$ cat src/rtl/bomb_timer_scheduler.sv
// Multi-slot bomb countdown scheduler with a single round-robin pause token.
// Optional macro BOMB_CHAIN_EN: any explosion clamps other live slots to 3 seconds.
//   state     | meaning
//   S_IDLE    | never armed since reset
//   S_RUN     | counting down on OneSecPulse
//   S_PAUSE   | holds the pause token, remaining frozen
//   S_EXPLODE | timer expired
//   S_SAVE    | defused, remaining frozen at defuse value
module bomb_timer_scheduler #(
  parameter int NUM_BOMBS  = 4,
  parameter int TIME_W     = 6,
  parameter int ARM_TIME   = 30,
  parameter int PAUSE_SECS = 3
) (
  input  logic                        clk,
  input  logic                        reset,
  input  logic                        OneSecPulse,
  input  logic [NUM_BOMBS-1:0]        arm_req,
  input  logic [NUM_BOMBS-1:0]        pause_req,
  input  logic [NUM_BOMBS-1:0]        save_req,
  output logic [NUM_BOMBS*TIME_W-1:0] remaining,
  output logic [NUM_BOMBS-1:0]        running,
  output logic [NUM_BOMBS-1:0]        paused,
  output logic [NUM_BOMBS-1:0]        exploded,
  output logic [NUM_BOMBS-1:0]        saved,
  output logic [NUM_BOMBS-1:0]        explode_pulse,
  output logic                        pause_busy,
  output logic [2:0]                  pause_owner
);

  typedef enum logic [2:0] {S_IDLE, S_RUN, S_PAUSE, S_EXPLODE, S_SAVE} state_t;

  state_t              r_state [NUM_BOMBS];
  logic [TIME_W-1:0]   r_rem   [NUM_BOMBS];
  logic [NUM_BOMBS-1:0] r_xpl;
  logic [3:0]          r_pcnt;
  logic                r_busy;
  logic [2:0]          r_owner;
  logic [2:0]          r_ptr;

  logic [NUM_BOMBS-1:0]   w_expire;
  logic [NUM_BOMBS-1:0]   w_elig;
  logic [NUM_BOMBS-1:0]   w_rot;
  logic [2*NUM_BOMBS-1:0] w_dbl;
  logic [NUM_BOMBS-1:0]   w_gnt;
  logic [2:0]             w_off;
  logic [3:0]             w_sum;
  logic [2:0]             w_gnt_idx;
  logic [2:0]             w_ptr_nxt;
  logic                   w_gnt_vld;
  logic                   w_release;

  // Slots that are saving or expiring this cycle are not offered the token.
  always_comb begin
    w_release = 1'b0;
    for (int i = 0; i < NUM_BOMBS; i++) begin
      w_expire[i] = (r_state[i] == S_RUN) && !save_req[i] && OneSecPulse &&
                    (r_rem[i] == TIME_W'(1));
      w_elig[i]   = (r_state[i] == S_RUN) && pause_req[i] && !save_req[i] && !w_expire[i];
      if ((r_state[i] == S_PAUSE) && (save_req[i] || (OneSecPulse && r_pcnt == 4'd1)))
        w_release = 1'b1;
    end
    w_dbl = {w_elig, w_elig} >> r_ptr;
    w_rot = w_dbl[NUM_BOMBS-1:0];
    w_off = '0;
    for (int k = NUM_BOMBS-1; k >= 0; k--) begin
      if (w_rot[k]) w_off = 3'(k);
    end
    w_sum = {1'b0, r_ptr} + {1'b0, w_off};
    if (w_sum >= 4'(NUM_BOMBS)) w_sum = w_sum - 4'(NUM_BOMBS);
    w_gnt_idx = w_sum[2:0];
    w_gnt_vld = !r_busy && (|w_elig);
    w_ptr_nxt = (w_gnt_idx == 3'(NUM_BOMBS-1)) ? 3'd0 : w_gnt_idx + 3'd1;
    for (int j = 0; j < NUM_BOMBS; j++) begin
      w_gnt[j] = w_gnt_vld && (w_gnt_idx == 3'(j));
    end
  end

  always_ff @(posedge clk or posedge reset) begin
    if (reset) begin
      for (int i = 0; i < NUM_BOMBS; i++) begin
        r_state[i] <= S_IDLE;
        r_rem[i]   <= '0;
      end
      r_xpl   <= '0;
      r_pcnt  <= '0;
      r_busy  <= 1'b0;
      r_owner <= '0;
      r_ptr   <= '0;
    end else begin
      for (int i = 0; i < NUM_BOMBS; i++) begin
        r_xpl[i] <= w_expire[i];
        case (r_state[i])
          S_RUN: begin
            if (save_req[i]) begin
              r_state[i] <= S_SAVE;
            end else if (w_expire[i]) begin
              r_state[i] <= S_EXPLODE;
              r_rem[i]   <= '0;
            end else if (w_gnt[i]) begin
              r_state[i] <= S_PAUSE;
            end else if (OneSecPulse && r_rem[i] != '0) begin
              r_rem[i] <= r_rem[i] - 1'b1;
            end
          end
          S_PAUSE: begin
            if (save_req[i]) r_state[i] <= S_SAVE;
            else if (OneSecPulse && r_pcnt == 4'd1) r_state[i] <= S_RUN;
          end
          default: begin
            if (arm_req[i]) begin
              r_state[i] <= S_RUN;
              r_rem[i]   <= TIME_W'(ARM_TIME);
            end
          end
        endcase
`ifdef BOMB_CHAIN_EN
        // Later assignment wins over the per-state update above.
        if ((|w_expire) && !w_expire[i] && (r_state[i] == S_RUN || r_state[i] == S_PAUSE) &&
            r_rem[i] > TIME_W'(3))
          r_rem[i] <= TIME_W'(3);
`endif
      end

      if (w_gnt_vld) begin
        r_busy  <= 1'b1;
        r_owner <= w_gnt_idx;
        r_pcnt  <= 4'(PAUSE_SECS);
        r_ptr   <= w_ptr_nxt;
      end else if (w_release) begin
        r_busy  <= 1'b0;
        r_owner <= '0;
        r_pcnt  <= '0;
      end else if (r_busy && OneSecPulse) begin
        r_pcnt <= r_pcnt - 4'd1;
      end
    end
  end

  always_comb begin
    for (int i = 0; i < NUM_BOMBS; i++) begin
      remaining[i*TIME_W +: TIME_W] = r_rem[i];
      running[i]  = (r_state[i] == S_RUN);
      paused[i]   = (r_state[i] == S_PAUSE);
      exploded[i] = (r_state[i] == S_EXPLODE);
      saved[i]    = (r_state[i] == S_SAVE);
    end
    explode_pulse = r_xpl;
    pause_busy    = r_busy;
    pause_owner   = r_owner;
  end

endmodule

$ cat config.mk
export PLATFORM = ihp-sg13g2
export DESIGN_NAME = bomb_timer_scheduler
export DESIGN_NICKNAME = d
export VERILOG_FILES = /design/src/rtl/bomb_timer_scheduler.sv
export SDC_FILE = /design/constraint.sdc
export NUM_CORES = 1
export LEC_CHECK = 0
export ABC_AREA = 0
export BUFFER_PORTS_ARGS = -buffer_cell sg13g2_buf_2
export CORE_ASPECT_RATIO = 1.5
export CORE_UTILIZATION = 50
export CTS_CLUSTER_DIAMETER = 80
export DETAILED_ROUTE_END_ITERATION = 12
export PLACE_DENSITY = 0.73
export SLEW_MARGIN = 20
export SYNTH_ARGS = -nofsm -noshare
export SYNTH_HDL_FRONTEND = slang
export SYNTH_SLANG_ARGS = --single-unit
$ cat constraint.sdc
create_clock -name clk -period 4.5 [get_ports clk]
set_input_delay 0 -clock clk [delete_from_list [all_inputs] [get_ports clk]]
set_output_delay 0 -clock clk [all_outputs]
set_load 0.005 [all_outputs]
==> results of run 1 <==
[layout make-up]
type / count / share of cell area
multi-input combinational: 307 / 0.4551
sequential: 49 / 0.3643
timing repair buffer: 90 / 0.1283
inverter: 31 / 0.02561
clock buffer: 9 / 0.01982
clock inverter: 7 / 0.005782
tie: 1 / 0.001101
[what timing repair did]
| item | 4_1_cts | 5_1_grt |
|---|---|---|
| endpoints found under the hold margin | 7 | 0 |
| hold buffers | 9 | 0 |
| gates resized for setup | 0 | 0 |
[power groups by stage]
| stage | registers [mW] | clock network, mW | logic, mW |
|---|---|---|---|
| floorplan | 0.793 | 0 | 0.393 |
| global placement | 0.813 | 0 | 0.523 |
| detailed placement | 0.817 | 0 | 0.530 |
| CTS | 0.810 | 0.183 | 0.551 |
| global route | 0.823 | 0.198 | 0.620 |
| finish | 0.810 | 0.176 | 0.550 |
[routing by layer]
metal | up-vias | share of wire | routed length, um
Metal5 | - | 0 | 0
Metal4 | 0 | 0.064 | 762
Metal3 | 120 | 0.40 | 4704
Metal2 | 1408 | 0.54 | 6362
Metal1 | 1632 | - | -
[cells in the mapped netlist, drive strengths merged]
| library cell | instances |
|---|---|
| a21o | 9 |
| a221oi | 6 |
| inv | 31 |
| nand3b | 3 |
| nor4 | 7 |
| nand3 | 32 |
| and2 | 16 |
| or2 | 9 |
| a21oi | 15 |
| nand4 | 12 |
| xor2 | 4 |
| a22oi | 17 |
| nor2b | 14 |
| nand2 | 34 |
| xnor2 | 2 |
| buf | 15 |
| o21ai | 29 |
| mux2 | 7 |
| nor2 | 37 |
| and3 | 6 |
| nand2b | 15 |
| nor3 | 26 |
| dfrbpq | 49 |
| tielo | 1 |
| or3 | 1 |
| and4 | 6 |
[placed cells by master, fill, tap and decap left out]
master         netlist  layout
a21o_1               9       9
or2_1                8       8
or3_2                1       1
xor2_1               4       4
nor2_1              37      37
nor2b_1             13      13
nand3_1             32      32
and3_1               5       5
and2_1              16      16
nand2b_1            15      15
or2_2                1       1
a22oi_1             17      17
nor4_1               4       4
nand3b_1             3       3
o21ai_1             29      29
tielo                1       1
xnor2_1              2       2
nor2b_2              1       1
dfrbpq_1            49      49
nor3_2               1       1
nand4_1             12      12
mux2_1               7       7
nand2_1             34      34
a221oi_1             6       6
and3_2               1       1
a21oi_1             15      15
dlygate4sd3_1        0       9
nor3_1              25      25
buf_2                5      61
nor4_2               3       3
buf_4                1       9
inv_1               31      38
buf_1                7      20
and4_1               6       6
[worst max-delay path by stage]
stage | from | end | slack, ns | cells past startpoint
finish | remaining[13] | remaining[0] | 2.43 | 9
global route | remaining[14] | remaining[4] | 2.25 | 9
CTS | remaining[13] | remaining[0] | 2.47 | 9
detailed placement | remaining[13] | remaining[0] | 2.47 | 9
global placement | remaining[13] | remaining[0] | 2.47 | 9
floorplan | remaining[13] | remaining[0] | 2.91 | 9
[through the flow]
step	utilization	instance area [um^2]	setup slack, ns	power [mW]
2_1_floorplan	-	5734	2.911	1.186
3_3_place_gp	0.5619	6274	2.467	1.336
3_5_place_dp	0.5619	6274	2.468	1.347
4_1_cts	0.5902	6590	2.472	1.544
5_1_grt	0.5902	6590	2.251	1.641
6_report	0.5902	6590	2.434	1.536
[critical path, delay by kind of cell, from the launching register on]
kind | cells | cell delay [ns]
and+or+nand+nor | 4 | 0.81
AOI/OAI and AO/OA | 3 | 0.63
DFF | 1 | 0.21
buffers and inverters | 1 | 0.18
muxes | 1 | 0.12
[logic make-up (layout without fill, tap and decap cells)]
family | after synthesis | in the layout | synth area share
compound gates | 76 | 76 | 0.1369
xor+xnor | 6 | 6 | 0.01519
mux | 7 | 7 | 0.02215
flops | 49 | 49 | 0.4187
buf+inv | 46 | 137 | 0.05697
simple gates | 218 | 218 | 0.3488
other cells | 1 | 1 | 0.001266
[state kept, by name, indices dropped and copies added (netlist names)]
| name | flops |
|---|---|
| r_ptr | 2 |
| r_pcnt | 4 |
| r_state | 12 |
| remaining | 24 |
| pause_owner | 2 |
| pause_busy | 1 |
| explode_pulse | 4 |
==> metrics.cfg, run 1 <==
[floorplan]
die_area_mm2=0.02034
ios=63
core_mm2=0.01117
die_h_um=166.2
rows=34
fp.dieW_um=122.4
n_tap_cell=0
start_util=0.5135

[power_and_ir_drop]
seq_power_share=0.527
switching_share=0.3076
switching_power_mw=0.4725
p_clk_frac=0.115
p_leak_nw=315.8
p_per_area_mw_per_mm2=233.1
p_int_mw=1.063
ir_worst_vdd_mv=6.145
pwr-share-comb=0.358

[critical_path]
crit_fanout=8
cp_slowest_cell=nand4_1
worst_path_most_repeated_cell=a221oi_1
critPathArrivalTime_ns=2.19
r2r_setup_slack_ns=2.43
cpPeakStageDelay_ns=0.33
cp_cell_sequence=nor3_2 > nand4_1 > a22oi_1 > a221oi_1 > a221oi_1 > nand3_1 > buf_1 > and3_2 > mux2_1
critPathLaunchType=flop
worstSetupEndpointType=flop
reg2reg_to=remaining[0]
r2r_start=remaining[13]
worst_r2r_path_depth=9
critPathKind=flop to flop
required_ns=4.62

[finish]
drive_gt1_frac=0.1579
fin_cells=494
ff_latch_area_mm2=0.002400
nets=504
multi_input_area_mm2=0.002999
diodes=0
area_growth_pct=14.94
fill_cells=633

[cts]
cts-htree-levels=3
numCtsBuffers=9
cts_tree=built
clock_latency_ns=0.24
cts-root-buf=buf_4
cts.path.max_buffers=2
clk_pin_slew_ns=0.05
clock-sinks=49
postCtsSetupRepairBufs=0

[sta]
worst_pin_slew_ns=0.7090
finClkSkew_ns=0.006096
fin_crit_ns=2.066
slew_headroom=0.7172
finalHoldViolations=0
max_freq_ghz=0.4840
drv_fanout=0
tns_ns=0
fin_hold_ws_ns=0.04054
setup-violations-final=0
slew_viol_final=0
rsz0062_at_grt=no
fin_crit_sh=0.4591

[global_route]
metal4_usage=0.005258
grt.busiest_layer=Metal2
grt_usage=0.08295
grt_overflow=0
grt_util_metal3=0.1102
grt_max_degree=9
antenna_found_initial=0
grtUsagemetal2=0.2337
grt_pass1_vias=3079
grt_pass1_wl_um=19510

[hold_path]
min_from=save_req[0]
hold_depth=4
min_to=explode_pulse[0]
min_path_type=input pin to flop

[run_status]
status=finished, final reports clean

[routing]
wl_per_cell_um=23.95
drt_iter0_drc=167
viasPerCell=6.397
vias=3160
drcViolationCount=0
drtPass1Iterations=4
antenna_left=0
routed_wl_um=11830

[synth]
synth-seq-cells=49
synth_cell_types=34
synth_area_leader_cell=dfrbpq_1
syn_inst=403
yosysSeqAreaShare=0.4187
synth.area.top_cells=dfrbpq_1 (42%), nand3_1 (5.1%), nor2_1 (4.7%)
syn_avg_cell_area_um2=14.23
synthesis.nets=418
yosysWarningCount=1
yosysTopAreaCellShare=0.4187
syn_area_mm2=0.005734

[flow_run]
drv_cap=0

[placement]
numPlacedInstances=469
io_buffers=61
gp_congestion=0.5049
dp_hpwl_um=9379

Power figures use the tool's default switching activity.
==> run 2: changes to the inputs <==
PLACE_DENSITY = 0.76   (was 0.73)
clock period = 1.75 ns   (was 4.5 ns; I/O delays follow)
==> run 2 against run 1 <==
Against the previous run:
- final cell count is 8.7% higher
- fmax is 22% higher
- core utilization is 3.2 points higher
- worst setup slack worse by 2.4 ns
- register-to-register slack worse by 2.4 ns
- via count is 8.4% higher
==> metrics.cfg, run 2 (synthesis gave the netlist of run 1 again) <==
[critical_path]
crit_start=remaining[3]
crit_cells=9
cp_cell_sequence=nor3_2 > and4_1 > nor2_1 > o21ai_1 > and4_2 > nand4_1 > buf_2 > and2_1 > o21ai_1
worst_path_most_repeated_cell=o21ai_1
worstSetupEndpointType=flop
required_ns=1.86
critPathLaunchType=flop
path_buf_inv=1
critPathKind=flop to flop
crit_fanout=4
cp_top_family=simple AND/OR/NAND/NOR gates
cp_slowest_cell=dfrbpq_1
worst_r2r_path_depth=9
cpPeakStageDelay_ns=0.23
critPathArrivalTime_ns=1.80
r2r_start=remaining[3]

[sta]
finClkSkew_ns=0.006402
finalHoldViolations=0
drv_fanout=0
worst_pin_slew_ns=0.4187
setup-violations-final=0
fin_crit_sh=0.9664
layout_setup_ws_ns=0.05888
slew_viol_final=0
fin_crit_ns=1.691
max_freq_ghz=0.5913
tns_ns=0
slew_headroom=0.8330

[cts]
cts-htree-levels=3
cts_tree=built
cts-root-buf=buf_4
clock-sinks=49
numCtsBuffers=9
clock_latency_ns=0.24
cts.path.max_buffers=2
clk_pin_slew_ns=0.05

[placement]
dp_hpwl_um=9973
gp_congestion=0.4956
io_buffers=61
placed_area_mm2=0.006470
place_ws_ns=0.001620

[routing]
wl_metal2_um=7459
dr_wl_metal4_um=688
drcViolationCount=0
drt_iter0_drc=257
wl_per_cell_um=24.11
vias=3426
routed_wl_um=12950
drtPass1Iterations=4
wl_metal3_um=4798
antenna_left=0
viasPerCell=6.380

[floorplan]
die_area_mm2=0.02034
ios=63
n_tap_cell=0
core_mm2=0.01117
die_h_um=166.2
start_util=0.5135
rows=34
fp.dieW_um=122.4

[global_route]
grt_max_degree=9
grt_usage=0.08673
grt_overflow=0
antenna_found_initial=0
grt_pass1_wl_um=20480
grt_pass1_vias=3170

[finish]
final_util=0.6217
diodes=0
layout_commonest_cell=buf_2
area_growth_pct=21.08
largest_register_ff_count=24
postLayoutCellArea_mm2=0.006942
drive_gt1_frac=0.1825
layout_common_cells=buf_2 (71), buf_1 (54), dfrbpq_1 (47), inv_1 (38), nor2_1 (37)
nets=547

[hold_path]
min_path_type=input pin to flop
min_from=save_req[0]
hold_depth=4

[flow_run]
drv_cap=0

[power_and_ir_drop]
ir_worst_vdd_mv=10.26
p_leak_nw=295.3
p_per_area_mw_per_mm2=593.7

[run_status]
status=finished, final reports clean

==> run 2: path summary, 6_finish.rpt <==
check,to,slack (ns)
min in group asynchronous,remaining[8],0.10
min,explode_pulse[0],0.05
max reg2reg,remaining[11],0.06
max,remaining[11],0.06
max in group asynchronous,r_state[8],1.12
min reg2reg,pause_owner[1],0.31
==> run 2: power by group <==
part | switching [mW] | internal (mW)
Clock | 0.275 | 0.202
Sequential | 0.158 | 1.88
Combinational | 0.880 | 0.725
==> run 2: timing repair <==
item	CTS	global route
hold buffers	7	0
endpoints found under the hold margin	6	0
setup buffers	2	16
cloned	0	0
resized for setup	1	16
setup endpoints to repair	6	31
pin swaps	1	15
==> run 2: final cells by class <==
class	instances	area [um^2]
Clock buffer	9	130.6
Clock inverter	7	38.10
Fill cell	618	4224
Inverter	31	168.7
Multi-Input combinational cell	307	3028
Sequential cell	49	2404
Tie cell	1	7.258
Timing Repair Buffer	133	1165
==> run 2: worst reg2reg max path, stage by stage (launching register included) <==
cell,delay [ns]
dfrbpq_1,0.23
nor3_2,0.14
and4_1,0.23
nor2_1,0.10
o21ai_1,0.14
and4_2,0.23
nand4_1,0.17
buf_2,0.13
and2_1,0.11
o21ai_1,0.09
==> run 2: metrics by stage <==
step	total power [mW]	hold slack [ns]	instances
2_1_floorplan	3.050	0.05872	403
3_5_place_dp	3.537	0.1602	496
6_report	4.121	0.05491	537
4_1_cts	4.033	0.04342	521
5_1_grt	4.384	0.04243	537
3_3_place_gp	3.484	0.1562	496
==> run 2: metal layers <==
metal	global-route usage	part of all wire	up-vias
Metal1	-	-	1718
Metal2	0.2558	0.58	1563
Metal3	0.1102	0.37	145
Metal4	0.0006859	0.053	0
Metal5	0	0	-
